--- src/rtl/mem_access_unit.sv ---
// Purpose     : MEM-stage load/store controller. It drives one registered bus access per memory op,
//               then extracts, aligns and extends the load data.
// Latency     : request cycle C0, bus strobe from C1, result in DONE at C2+n for n slave wait states.
//               A slave that never answers is abandoned after TIMEOUT_CYC strobe cycles.
// Backpressure: stall holds IF..MEM from the request cycle until the access completes.
//               Misaligned ops never stall.
// Ports:
//   clk, reset                 - clock, synchronous active-high reset
//   ex_en, ex_mem_op/size/
//   ex_mem_unsigned            - EX/MEM memory op descriptor
//   ex_mem_wdata, ex_out       - store data (right-aligned), ALU result / byte address
//   bus_addr/as_n/rw/be/wdata  - registered bus request (unit address, strobe, dir, lanes, data)
//   bus_rdata, bus_rdy_n       - slave read data and completion
//   out, stall, miss_align,
//   bus_err                    - WB result, pipeline hold, alignment fault, timeout flag
module mem_access_unit #(
  parameter int XLEN        = 32,
  parameter int TIMEOUT_CYC = 255
) (
  input  logic                              clk,
  input  logic                              reset,
  input  logic                              ex_en,
  input  logic [1:0]                        ex_mem_op,
  input  logic [1:0]                        ex_mem_size,
  input  logic                              ex_mem_unsigned,
  input  logic [XLEN-1:0]                   ex_mem_wdata,
  input  logic [XLEN-1:0]                   ex_out,
  output logic [XLEN-$clog2(XLEN/8)-1:0]    bus_addr,
  output logic                              bus_as_n,
  output logic                              bus_rw,
  output logic [XLEN/8-1:0]                 bus_be,
  output logic [XLEN-1:0]                   bus_wdata,
  input  logic [XLEN-1:0]                   bus_rdata,
  input  logic                              bus_rdy_n,
  output logic [XLEN-1:0]                   out,
  output logic                              stall,
  output logic                              miss_align,
  output logic                              bus_err
);

  localparam int OFFW = $clog2(XLEN/8);
  localparam int BEW  = XLEN/8;
  localparam int AW   = XLEN - OFFW;
  localparam logic [15:0] TMO_LAST = 16'(TIMEOUT_CYC - 1);

  typedef enum logic [1:0] {IDLE, ACCESS, DONE} state_t;

  typedef struct packed {
    logic [AW-1:0]   addr;
    logic            rw;
    logic [BEW-1:0]  be;
    logic [XLEN-1:0] wdata;
  } bus_req_t;

  // Everything the load extractor needs once the EX fields are gone.
  typedef struct packed {
    logic [1:0]      size;
    logic            uns;
    logic [OFFW-1:0] off;
  } ld_meta_t;

  state_t          state_q, state_d;
  bus_req_t        bus_q, bus_d;
  ld_meta_t        meta_q, meta_d;
  logic            as_n_q, as_n_d;
  logic [15:0]     cnt_q, cnt_d;
  logic [XLEN-1:0] out_q, out_d;
  logic            err_q, err_d;

  logic            is_mem;
  logic            aligned;
  logic            legal;
  logic            req;
  logic [OFFW-1:0] off_in;
  logic [BEW-1:0]  be_new;
  logic [XLEN-1:0] wdata_new;
  logic [XLEN-1:0] ld_sh;
  logic [XLEN-1:0] ld_left;
  logic [XLEN-1:0] ld_val;
  logic [6:0]      kill;

  // Request decode: alignment, size legality, lanes and replicated store data.
  always_comb begin
    is_mem    = ex_mem_op == 2'd1 || ex_mem_op == 2'd2;
    off_in    = ex_out[OFFW-1:0];
    aligned   = 1'b1;
    legal     = 1'b1;
    be_new    = '0;
    wdata_new = '0;
    unique case (ex_mem_size)
      2'd0: begin
        be_new    = BEW'(1) << off_in;
        wdata_new = {(XLEN/8){ex_mem_wdata[7:0]}};
      end
      2'd1: begin
        aligned   = ~ex_out[0];
        be_new    = BEW'(3) << off_in;
        wdata_new = {(XLEN/16){ex_mem_wdata[15:0]}};
      end
      2'd2: begin
        aligned   = ex_out[1:0] == 2'b00;
        be_new    = BEW'(4'hF) << off_in;
        wdata_new = {(XLEN/32){ex_mem_wdata[31:0]}};
      end
      default: begin
        aligned   = ex_out[2:0] == 3'b000;
        legal     = XLEN == 64;
        be_new    = '1;
        wdata_new = ex_mem_wdata;
      end
    endcase
    req        = state_q == IDLE && ex_en && is_mem && aligned && legal;
    miss_align = state_q == IDLE && ex_en && is_mem && !(aligned && legal);
    stall      = req || state_q == ACCESS;
  end

  // Load extraction: shift the addressed lane down, then push the value to the top
  // and back down so that one arithmetic/logical shift does truncation and extension.
  always_comb begin
    ld_sh = bus_rdata >> {meta_q.off, 3'b000};
    unique case (meta_q.size)
      2'd0:    kill = 7'(XLEN - 8);
      2'd1:    kill = 7'(XLEN - 16);
      2'd2:    kill = 7'(XLEN - 32);
      default: kill = 7'd0;
    endcase
    ld_left = ld_sh << kill;
    if (meta_q.uns) ld_val = ld_left >> kill;
    else            ld_val = $signed(ld_left) >>> kill;
  end

  // FSM next state and registered bus/result fields.
  always_comb begin
    state_d = state_q;
    bus_d   = bus_q;
    meta_d  = meta_q;
    as_n_d  = as_n_q;
    cnt_d   = cnt_q;
    out_d   = out_q;
    err_d   = err_q;
    unique case (state_q)
      IDLE: begin
        if (req) begin
          bus_d.addr  = ex_out[XLEN-1:OFFW];
          bus_d.rw    = ex_mem_op == 2'd2;
          bus_d.be    = be_new;
          bus_d.wdata = (ex_mem_op == 2'd2) ? wdata_new : '0;
          meta_d.size = ex_mem_size;
          meta_d.uns  = ex_mem_unsigned;
          meta_d.off  = off_in;
          as_n_d      = 1'b0;
          cnt_d       = '0;
          out_d       = ex_out;   // store result; overwritten by load data or error
          err_d       = 1'b0;
          state_d     = ACCESS;
        end
      end
      ACCESS: begin
        // Completion is checked first so a late ready beats the timeout.
        if (!bus_rdy_n) begin
          if (!bus_q.rw) out_d = ld_val;
          as_n_d  = 1'b1;
          state_d = DONE;
        end else if (cnt_q == TMO_LAST) begin
          as_n_d  = 1'b1;
          err_d   = 1'b1;
          out_d   = '0;
          state_d = DONE;
        end else begin
          cnt_d = cnt_q + 16'd1;
        end
      end
      DONE:    state_d = IDLE;  // EX fields still present here are deliberately ignored
      default: state_d = IDLE;
    endcase
  end

  always_ff @(posedge clk) begin
    if (reset) begin
      state_q <= IDLE;
      bus_q   <= '0;
      meta_q  <= '0;
      as_n_q  <= 1'b1;
      cnt_q   <= '0;
      out_q   <= '0;
      err_q   <= 1'b0;
    end else begin
      state_q <= state_d;
      bus_q   <= bus_d;
      meta_q  <= meta_d;
      as_n_q  <= as_n_d;
      cnt_q   <= cnt_d;
      out_q   <= out_d;
      err_q   <= err_d;
    end
  end

  assign bus_addr  = bus_q.addr;
  assign bus_rw    = bus_q.rw;
  assign bus_be    = bus_q.be;
  assign bus_wdata = bus_q.wdata;
  assign bus_as_n  = as_n_q;
  assign bus_err   = state_q == DONE && err_q;

  always_comb begin
    out = ex_out;
    unique case (state_q)
      IDLE:    out = miss_align ? '0 : ex_out;
      DONE:    out = out_q;
      default: out = ex_out;
    endcase
  end

endmodule

--- config.mk ---
export PLATFORM = ihp-sg13g2
export DESIGN_NAME = mem_access_unit
export DESIGN_NICKNAME = d
export VERILOG_FILES = /design/src/rtl/mem_access_unit.sv
export SDC_FILE = /design/constraint.sdc
export NUM_CORES = 1
export LEC_CHECK = 0
export ABC_CLOCK_PERIOD_IN_PS = 1800
export BUFFER_PORTS_ARGS = -buffer_cell sg13g2_buf_2
export CORE_ASPECT_RATIO = 0.5
export CORE_MARGIN = 20
export CORE_UTILIZATION = 59
export DETAILED_ROUTE_END_ITERATION = 6
export GPL_TIMING_DRIVEN = 0
export PLACE_DENSITY = 0.88
export SKIP_LAST_GASP = 1
export SLEW_MARGIN = 20
export SYNTH_ARGS = -nofsm -noshare
export SYNTH_HDL_FRONTEND = slang
export SYNTH_SLANG_ARGS = --single-unit
--- constraint.sdc ---
create_clock -name clk -period 1.8 [get_ports clk]
set_input_delay 0 -clock clk [delete_from_list [all_inputs] [get_ports clk]]
set_output_delay 0 -clock clk [all_outputs]
set_load 0.1 [all_outputs]
# Word-level counts from Yosys, hierarchy flattened
# Index checks and enable logic that the tools add are counted.
# classes
addsub	1
n_eq_ne	14
shift	7
muxes	28
bitwise_logic	1
n_reduce_logical	23
# op_table
op	n
$mux 32	7
$pmux 32 s2	3
$mux 16	3
$pmux 16 s2	1
$shl 32x7->32	1
$shr 32x5->32	1
$shr 32x7->32	1
$sshr 32x7->32	1
$add 16x1->16 const B	1
$eq 16x8->1 const B	1
$pmux 4 s3	1
$reduce_and 4->1	3
$pmux 5 s2	1
$eq 2x1->1 const B	4
$logic_not 2->1	4
$logic_and 1x1->1	7
$eq 2x2->1 const B	3
$mux 2	3
$ne 2x2->1 const B	3
$mux 1	5
$pmux 1 s2	2
$pmux 2 s2	1
$reduce_and 2->1	2
$shl 1x2->4 const A	1
other kinds (13)	14
# totals
register_bits	124
in_bits	105
out_inout_bits	103
wordCells	86

# Logic depth before layout (Yosys ltp)
# Gate-level depths: netlist of the first run.
# depth
ltp_word	8
mapped_depth	9
ltp_nobuf	6

# Least setup slack after synthesis of the first run
# No wires, ideal clock.
# synth_timing
kind	register to output
start	register state_q[1]
end	output port out[10]
arrival_ns	1.557
required_time_ns	1.800
slack_ns	0.243
path_stages_with_launch	7
n_path_buf	1
cell_sequence	dfrbpq_1 -> nand2b_1 -> nor3_1 -> and2_1 -> nor2_1 -> buf_1 -> a21o_1
# synth_via
elab_chain_cells	6
word_cells_on_any_way	7
cone_classes	eq/ne: 1; mux: 2; reduce/logical: 4
# synth_rtl
element	line_no	rtl
from (decl)	62	state_t state_q, state_d;
from (signal assigned)	188	state_q <= state_d;
$logic_not 2->1	113	miss_align = state_q == IDLE && ex_en && is_mem && !(aligned && legal);
$logic_and 1x1->1 (3 in a row)	113	
via miss_align	37	output logic miss_align,
$mux 32	208	IDLE: out = miss_align ? '0 : ex_out;
$pmux 32 s2	207	unique case (state_q)
to (decl)	35	output logic [XLEN-1:0] out,
# The timed path passes the listed nets, and every way through them passes these cells.

# Worst setup path after layout of the first run
# layout_timing
start	input port ex_out[0]
end	output port stall
# layout_via
elab_chain_cells	5
word_cells_on_any_way	7
cone_classes	mux: 1; bitwise: 1; reduce/logical: 5
# layout_rtl
element	line_no	rtl
from (decl)	27	input logic [XLEN-1:0] ex_out,
$logic_not 3->1, or another cell as far along	106	aligned = ex_out[2:0] == 3'b000;
$pmux 1 s3 (*)	90	unique case (ex_mem_size)
$logic_and 1x1->1 (*) (2 in a row)	112	req = state_q == IDLE && ex_en && is_mem && aligned && legal;
$logic_or 1x1->1 (*)	114	stall = req || state_q == ACCESS;
to (decl)	36	output logic stall,
# Every way passes the cells marked *; elsewhere a longest branch is shown, timed or not.

==> results by group, run 1 <==
Min path
  – Hold Crit Class: input pin to flip-flop
  – HP Start: ex_mem_size[0]

Global route
  – First-pass GRT wire length: 66.4 mm
  – Pin count of the biggest net entering global routing: 17
  – Initial antenna violation count: 0
  – Grt ovf: 0
  – Vias in the first global route: 8580
  – Gr usage total: 0.157

Timing
  – Layout Skew: 9.78 ps
  – Max-slew headroom: 0.834
  – Final period utilization: 0.973
  – Count of final max-slew check failures: 0
  – Worst Max-Slew Pin Slew: 417 ps
  – Final setup vio count: 0
  – Fin Hold WS: 29.7 ps
  – F_max: 0.571 GHz
  – Tmin final: 1750 ps
  – RSZ-0062 raised after global routing: yes
  – Final hold viol count: 0
  – Final WS setup: 47.8 ps
  – Setup TNS: 0 ps
  – Max-fanout violation count: 1

Routing
  – DRC Markers: 0
  – Router iterations before antenna repair: 5
  – DRT iter0 DRCs: 1112
  – Metal2 WL: 20.9 mm
  – Metal3 Wirelength: 19.1 mm
  – Metal4 routed WL: 5.54 mm
  – Post-DR wirelength/cell: 32.8 um
  – DRT antenna net count: 0
  – Routed WL: 46.0 mm
  – Vias: 9228
  – Vias per cell: 6.58

Yosys
  – Avg Inst Size Synth: 15.0 um2
  – Synth Instances: 890
  – Top cell type's share of synthesized area: 0.455
  – Synth area leaders: dfrbpq_1, nand2_1, a21oi_1, o21ai_1, a21o_1
  – Yosys top cell by area: dfrbpq_1
  – Post-synthesis sequential area ratio: 0.455
  – Register bit total from synthesis: 124
  – Synth warnings: 1
  – Top_reg_cell synth: dfrbpq_1
  – Synth cell types: 36
  – Synth Cell Area: 13300 um2

Clock tree
  – H-tree Lvls: 5
  – Clk root buf: buf_8
  – CTS tree: done
  – Worst skew pair latency: 370 ps
  – Clk buf depth: 3
  – Clock Sinks: 124
  – CTS clk-pin slew, worst paths: 20 ps
  – TritonCTS buffer count: 49

Placed design
  – DP Area: 16500 um2
  – Place WS: 20.9 ps
  – DP HPWL: 31.5 mm
  – GPL Wtd Cong: 0.620
  – Port buffer count: 201

Pwr
  – Peak VDD IR: 7.44 mV
  – P_leak: 0.330 uW
  – Cell area power density: 465 nW/um2

Final layout
  – Fin area: 19300 um2
  – P&R area growth vs syn: 44.6%
  – Fin nets: 1506
  – Share of layout cells above drive strength 1: 0.212
  – Post-Route Utilization: 0.892
  – Antenna diodes: 0

Run
  – Max_cap viols: 0

Setup path
  – Most frequent cell on the critical path: buf_2
  – Crit path from: ex_out[0]
  – Critical Path Sink Type: output port
  – Bufs and invs on worst path: 8
  – Worst reg2reg path startpoint: cnt_q[0]$_SDFFE_PP0P_
  – Worst EP required: 1800 ps
  – Critical path class: input pin to output port
  – Cell family with most CP delay: buffers and inverters
  – CP Launch Type: input pin
  – Worst path arrival time: 1750 ps
  – Crit path max-delay cell type: dlygate4sd3_1
  – Crit-path max FO: 8
  – CP peak stage delay: 410 ps
  – CP cell instances: dlygate4sd3_1 > buf_8 > or3_1 > a221oi_1 > nor2_1 > buf_2 > inv_2 > buf_2 > buf_2 > buf_2 > buf_8

Die
  – Cell Rows: 27
  – Core footprint: 21700 um2
  – Tap Cells: 0
  – Die ar.: 37000 um2
  – Die X: 253 um
  – Io pins: 208
  – Die H: 146 um
  – Starting density of the core: 0.616

Outcome
  – Failing checks: fanout limit
  – Outcome: finished with violations
-- tightest hold or removal path, delay by kind of cell --
kind,cells,cell delay (ps)
and+or+nand+nor,1,70
AOI/OAI and AO/OA,1,70
buffers and inverters,2,210
-- registers in the layout, summed over array words and instances, names as in the netlist --
name and cells:
bus_wdata 32, bus_rw 1, state_q 2, bus_be 4, cnt_q 16, bus_as_n 1
err_q 1, bus_addr 30, out_q 32, meta_q 5
-- final timing paths --
kind,end,slack [ps],cells past startpoint
max reg2reg,out_q[5]$_SDFFE_PP0P_,120,10
max,stall,50,11
min,meta_q[3]$_SDFFE_PP0P_,30,4
min reg2reg,out_q[17]$_SDFFE_PP0P_,280,2
-- synth_stat cells, types with 18 or more instances --
master / n
a21o_1: 40
a21oi_1: 102
a221oi_1: 18
a22oi_1: 26
and2_1: 54
buf_1: 55
dfrbpq_1: 124
inv_1: 34
mux2_1: 25
nand2_1: 131
nor2_1: 46
nor3_1: 32
nor4_1: 20
o21ai_1: 65
-- cell usage in the layout, fill, tap and decap left out, drive strengths merged --
master | Yosys | routed
dfrbpq | 124 | 124
or2 | 2 | 2
or4 | 1 | 1
a22oi | 26 | 26
nand3b | 1 | 1
nand4 | 10 | 10
xnor2 | 5 | 5
or3 | 5 | 5
nand2b | 13 | 13
xor2 | 5 | 5
a21oi | 104 | 104
a221oi | 18 | 18
tiehi | 1 | 124
nand2 | 132 | 132
dlygate4sd3 | 0 | 69
inv | 35 | 39
nor2 | 47 | 47
mux2 | 25 | 25
nor4 | 22 | 22
nor2b | 16 | 16
a21o | 40 | 40
and2 | 54 | 54
and3 | 10 | 10
o21ai | 65 | 65
and4 | 2 | 2
nand3 | 11 | 11
nor3 | 33 | 33
buf | 83 | 400
-- cell type report --
class	instances	area, um2
inverters	35	192
flip-flops and latches	124	6070
plain buffers	83	778
multi-input cells	647	6310
repair buffers	337	3530
tie cells	124	900
clock inverters	4	21.8
fillers	666	2350
clock buffers	49	1500
-- logic make-up (layout without fill, tap and decap cells) --
kind of cell | after synthesis | count (layout) | synth area share
AO/OA/AOI/OAI | 253 | 253 | 0.194
XOR/XNOR | 10 | 10 | 0.0109
buffers and inverters | 118 | 508 | 0.0726
flip-flops | 124 | 124 | 0.455
multiplexers | 25 | 25 | 0.0340
other | 1 | 124 | 0.000544
AND/OR/NAND/NOR | 359 | 359 | 0.232
-- power breakdown --
part / switching, uW / internal, uW
combinational: 872 / 410
sequential: 41.1 / 3880
clock: 1130 / 2640
total: 2040 / 6930
-- metrics by stage --
| step | power (uW) | instances |
|---|---|---|
| after global placement | 4990 | 1214 |
| final | 8970 | 1403 |
| after CTS | 8870 | 1400 |
| after detailed placement | 5050 | 1278 |
| after floorplan | 4690 | 1013 |
| after global routing | 9170 | 1403 |
-- per-layer routing --
metal   part of all wire  GRT usage
Metal5            0.0096    0.00129
Metal4              0.12     0.0170
Metal3              0.42      0.237
Metal2              0.45      0.395
-- timing repair --
action                                 in CTS  in global routing
setup buffers                               0                  3
gates resized for setup                     9                 16
pin swaps                                   0                  2
endpoints found under the hold margin      91                  0
setup endpoints to repair                  25                 39
hold buffers                               69                  0
Power figures use the tool's default switching activity.
==> run 2: changes to the inputs <==
Settings changed: ABC_CLOCK_PERIOD_IN_PS 1800 to 2100.
Clock period 1.8 ns to 2.1 ns, I/O delays scaled along.
==> results by group, run 2 (same netlist as run 1, synthesis figures left out) <==
Final layout
  – Share of layout cells above drive strength 1: 0.205 (-0.00740)
  – Fin nets: 1503 (-0.20%)
  – Commonest cells after routing, fill and taps aside: buf_2, nand2_1, dfrbpq_1, tiehi, buf_1
  – P&R area growth vs syn: 43.8%
  – Leading cell type in the layout, fill and taps excluded: buf_2
  – Antenna diodes: 0 (unchanged)
  – Fillers: 675 (+1.4%)
  – Post-Route Utilization: 0.887 (-0.00494)
  – Fin area: 19200 um2 (-0.55%)

Timing
  – Max-fanout violation count: 1 (unchanged)
  – Final period utilization: 1.00
  – Max-slew headroom: 0.835 (+0.00153)
  – F_max: 0.476 GHz
  – Final setup vio count: 0 (unchanged)
  – Layout Skew: 10.1 ps (+0.323 ps)
  – Final hold viol count: 0 (unchanged)
  – RSZ-0062 raised after global routing: yes
  – Count of final max-slew check failures: 0 (unchanged)
  – Final WS setup: 0.793 ps (-47.0 ps)
  – Fin Hold WS: 32.3 ps (+2.69 ps)
  – Worst Max-Slew Pin Slew: 413 ps (-3.84 ps)
  – Tmin final: 2100 ps

Global route
  – Pin count of the biggest net entering global routing: 17 (unchanged)
  – Vias in the first global route: 8625 (+0.52%)
  – Gr usage total: 0.159 (+0.00220)
  – Grt ovf: 0 (unchanged)
  – First-pass GRT wire length: 67.3 mm (+1.4%)
  – Initial antenna violation count: 0 (unchanged)

Clock tree
  – Clock Sinks: 124 (unchanged)
  – CTS clk-pin slew, worst paths: 20 ps (about the same)
  – CTS tree: done
  – Worst skew pair latency: 370 ps (about the same)
  – TritonCTS buffer count: 49 (unchanged)
  – Clk root buf: buf_8
  – H-tree Lvls: 5 (unchanged)
  – Setup bufs post-CTS: 0 (unchanged)
  – Clk buf depth: 3 (unchanged)

Die
  – Tap Cells: 0 (unchanged)
  – Core footprint: 21700 um2 (unchanged)
  – Die X: 253 um (unchanged)
  – Starting density of the core: 0.616 (unchanged)
  – Io pins: 208 (unchanged)
  – Die H: 146 um (unchanged)
  – Cell Rows: 27 (unchanged)
  – Die ar.: 37000 um2 (unchanged)

Routing
  – Router iterations before antenna repair: 5 (unchanged)
  – Vias: 9247 (+0.21%)
  – Post-DR wirelength/cell: 33.1 um (+0.98%)
  – DRC Markers: 0 (unchanged)
  – DRT antenna net count: 0 (unchanged)
  – Vias per cell: 6.61 (+0.42%)
  – DRT iter0 DRCs: 1260 (+13%)
  – Routed WL: 46.3 mm (+0.77%)

Pwr
  – P_leak: 0.333 uW (+1.0%)
  – Part of the power in the clock network: 0.421 (about the same)
  – Comb power frac: 0.142 (about the same)
  – Register share of total power: 0.438 (about the same)
  – Peak VDD IR: 8.60 mV (+16%)
  – Cell area power density: 400 nW/um2 (-14%)
  – P_sw: 1760 uW (-14%)
  – Int Power: 5930 uW (-14%)
  – Sw Ratio: 0.229 (+0.000881)

Setup path
  – Critical path class: input pin to output port
  – CP cell instances: dlygate4sd3_1 > buf_4 > buf_1 > or3_1 > a221oi_1 > nor2_1 > buf_2 > inv_2 > buf_1 > buf_2 > buf_1 > buf_8
  – Worst path arrival time: 2100 ps (+350 ps)
  – Crit-path max FO: 8 (unchanged)
  – Worst EP required: 2100 ps (+300 ps)
  – Critical Path Sink Type: output port
  – Crit path max-delay cell type: dlygate4sd3_1
  – CP Launch Type: input pin
  – CP peak stage delay: 380 ps (-30 ps)
  – Most frequent cell on the critical path: buf_1

Placed design
  – Port buffer count: 201 (unchanged)
  – GPL Wtd Cong: 0.620 (unchanged)
  – Place WS: 321 ps (+300 ps)
  – DP Area: 16500 um2 (unchanged)
  – DP HPWL: 31.5 mm (unchanged)

Run
  – Max_cap viols: 0 (unchanged)

Outcome
  – Outcome: finished with violations
  – Failing checks: fanout limit

Min path
  – Hold Crit Class: input pin to flip-flop
==> run 2: metal layers <==
| metal | up-vias | global-route usage | wire, um |
|---|---|---|---|
| Metal1 | 4070 | - | - |
| Metal2 | 4252 | 0.404 | 21100 |
| Metal5 | - | 0.000738 | 331 |
| Metal4 | 59 | 0.0148 | 5400 |
| Metal3 | 866 | 0.240 | 19500 |
==> run 2: final timing paths <==
check / from / end / slack (ps) / depth (start not counted)
max: ex_out[1] / stall / 0.8 / 12
min: ex_mem_size[0] / meta_q[3]$_SDFFE_PP0P_ / 30 / 4
max reg2reg: state_q[0]$_SDFFE_PP0P_ / out_q[26]$_SDFFE_PP0P_ / 260 / 10
min reg2reg: out_q[17]$_SDFFE_PP0P_ / out_q[17]$_SDFFE_PP0P_ / 280 / 2
==> run 2: timing repair <==
item	CTS	global route
hold buffers	69	0
endpoints found under the hold margin	91	0
setup endpoints to repair	0	21
gates resized for setup	0	3
==> run 2: stage by stage <==
stage	power, uW	instances	setup TNS (ps)
floorplan	4020	1013	0
global placement	4280	1214	0
detailed placement	4330	1278	0
CTS	7590	1400	0
global route	7850	1400	-51.1
finish	7680	1400	0
==> run 2: area by class of cell <==
class	count	area, um2	area share
Sequential cell	124	6070	0.316
Inverter	35	192	0.0100
Timing Repair Buffer	334	3430	0.179
Tie cell	124	900	0.0469
Clock inverter	4	21.8	0.00113
Buffer	83	777	0.0404
Clock buffer	49	1500	0.0783
Multi-Input combinational cell	647	6300	0.328
==> run 2: power groups by stage <==
| stage | Sequential [uW] | Clock, uW | Combinational [uW] |
|---|---|---|---|
| floorplan | 3510 | 0 | 515 |
| global placement | 3380 | 0 | 901 |
| detailed placement | 3380 | 0 | 946 |
| CTS | 3360 | 3200 | 1040 |
| global route | 3370 | 3350 | 1140 |
| finish | 3360 | 3230 | 1090 |
==> run 2: worst max-delay path, delay by kind of cell <==
family / cells / cell delay, ps
buffers and inverters: 9 / 1610
and+or+nand+nor: 2 / 270
AOI/OAI and AO/OA: 1 / 210
==> run 3: changes to the inputs <==
Settings changed: ABC_CLOCK_PERIOD_IN_PS 2100 to 1800, CORE_UTILIZATION 59 to 49, PLACE_DENSITY 0.88 to 0.78, SETUP_SLACK_MARGIN set to 0.05.
Clock period 2.1 ns to 1.8 ns, I/O delays scaled along.
==> results by group, run 3 (same netlist as run 1, synthesis figures left out) <==
Outcome
  – Outcome: finished with violations
  – Failing checks: fanout limit

Timing
  – Count of final max-slew check failures: 0 (unchanged)
  – Tmin final: 1680 ps
  – Worst Max-Slew Pin Slew: 459 ps (+45.8 ps)
  – Final period utilization: 0.932
  – Max-fanout violation count: 1 (unchanged)
  – Setup TNS: 0 ps (unchanged)
  – Final hold viol count: 0 (unchanged)
  – Final setup vio count: 0 (unchanged)
  – Max-slew headroom: 0.817 (-0.0183)
  – RSZ-0062 raised after global routing: no
  – Fin Hold WS: 14.8 ps (-17.5 ps)
  – F_max: 0.596 GHz
  – Layout Skew: 8.00 ps (-2.10 ps)

Die
  – Die H: 157 um (+7.1%)
  – Die ar.: 42800 um2 (+16%)
  – Core footprint: 26400 um2 (+22%)
  – Io pins: 208 (unchanged)
  – Die X: 273 um (+8.2%)
  – Starting density of the core: 0.506 (-0.111)
  – Tap Cells: 0 (unchanged)
  – Cell Rows: 30 (+11%)

Clock tree
  – H-tree Lvls: 5 (unchanged)
  – Clock Sinks: 124 (unchanged)
  – CTS clk-pin slew, worst paths: 20 ps (about the same)
  – CTS tree: done
  – Clk root buf: buf_8
  – Clk buf depth: 3 (unchanged)
  – TritonCTS buffer count: 49 (unchanged)
  – Worst skew pair latency: 370 ps (about the same)

Pwr
  – Cell area power density: 459 nW/um2 (+15%)
  – Tot Pwr: 8910 uW (+16%)
  – P_leak: 0.589 uW (+77%)
  – Peak VDD IR: 7.30 mV (-15%)

Global route
  – First-pass GRT wire length: 61.8 mm (-8.2%)
  – Gr usage total: 0.127 (-0.0326)
  – Initial antenna violation count: 0 (unchanged)
  – Grt ovf: 0 (unchanged)
  – Pin count of the biggest net entering global routing: 17 (unchanged)
  – Vias in the first global route: 8301 (-3.8%)

Run
  – Max_cap viols: 0 (unchanged)

Setup path
  – R2R depth: 10 (unchanged)
  – Worst path arrival time: 1680 ps (-420 ps)
  – CP Launch Type: flip-flop
  – Worst EP required: 1800 ps (-300 ps)
  – Crit-path max FO: 8 (unchanged)
  – Critical path class: flip-flop to output port
  – Critical Path Sink Type: output port

Routing
  – DRC Markers: 0 (unchanged)
  – Vias per cell: 6.08 (-8.0%)
  – Routed WL: 41.9 mm (-9.7%)
  – DRT antenna net count: 0 (unchanged)
  – Router iterations before antenna repair: 5 (unchanged)
  – Post-DR wirelength/cell: 29.8 um (-9.9%)
  – DRT iter0 DRCs: 587 (-53%)
  – Vias: 8535 (-7.7%)

Min path
  – Hold Crit Class: input pin to flip-flop
  – Hold depth: 5 (+1)

Final layout
  – P&R area growth vs syn: 45.5%
  – Fin nets: 1507 (+0.27%)
  – Leading cell type in the layout, fill and taps excluded: buf_2
  – Commonest cells after routing, fill and taps aside: buf_2, nand2_1, dfrbpq_1, tiehi, buf_1
  – Share of layout cells above drive strength 1: 0.212 (+0.00654)
  – Antenna diodes: 0 (unchanged)

Placed design
  – GPL Wtd Cong: 0.523 (-16%)
  – DP HPWL: 32.3 mm (+2.5%)
  – Port buffer count: 201 (unchanged)
==> run 3: changes by cell type in the layout (fill, tap and decap cells not counted) <==
cell and change:
buf_4 +27, buf_2 -20, buf_1 -5, dlygate4sd3_1 +2, and2_1 -1, and2_2 +1, nand2b_1 -1, nand2b_2 +1
nor3_1 -1, nor3_2 +1
==> run 3: metal layers <==
layer / vias to the layer above / track usage / wire (um)
Metal1: 4085 / - / -
Metal2: 3996 / 0.321 / 21300
Metal3: 444 / 0.194 / 17800
Metal4: 10 / 0.00692 / 2680
Metal5: - / 0 / 91
==> run 3: final timing paths <==
kind | from | to | slack [ps]
max reg2reg | state_q[0]$_SDFFE_PP0P_ | out_q[7]$_SDFFE_PP0P_ | 150
max | state_q[1]$_SDFFE_PP0P_ | out[6] | 120
min reg2reg | out_q[26]$_SDFFE_PP0P_ | out_q[26]$_SDFFE_PP0P_ | 280
min | ex_en | bus_wdata[19]$_SDFFE_PP0P_ | 10
==> run 3: layout make-up <==
cell class / count / area, um2
Clock inverter: 4 / 21.8
Sequential cell: 124 / 6070
Inverter: 35 / 192
Buffer: 83 / 778
Multi-Input combinational cell: 647 / 6310
Tie cell: 124 / 900
Clock buffer: 49 / 1500
Fill cell: 1191 / 6980
Timing Repair Buffer: 338 / 3630
==> run 3: where the power goes <==
group          switching, uW  internal (uW)
clock network           1090           2640
registers               38.2           3880
logic                    840            425
==> run 3: critical path, cell delays in order, from the launching register on <==
cell	delay (ps)
dfrbpq_1	200
nand2b_2	150
nor3_2	150
and2_2	170
nor2_2	70
buf_1	110
buf_1	150
a21o_1	160
buf_4	140
==> run 3: repair_timing <==
item / in CTS / in global routing
cloned: 0 / 0
endpoints found under the setup margin: 27 / 48
setup buffers: 0 / 2
hold buffers: 71 / 0
endpoints found under the hold margin: 87 / 0
pin swaps: 0 / 3
gates resized for setup: 32 / 8
==> run 3: stage by stage <==
stage / util / cells / setup WS, ps / instance area, um2
detailed placement: 0.626 / 1278 / 64.4 / 16500
CTS: 0.734 / 1402 / 50.1 / 19400
finish: 0.736 / 1404 / 122 / 19400
global route: 0.736 / 1404 / 55.6 / 19400
floorplan: - / 1013 / 243 / 14200
global placement: 0.608 / 1214 / 369 / 16100
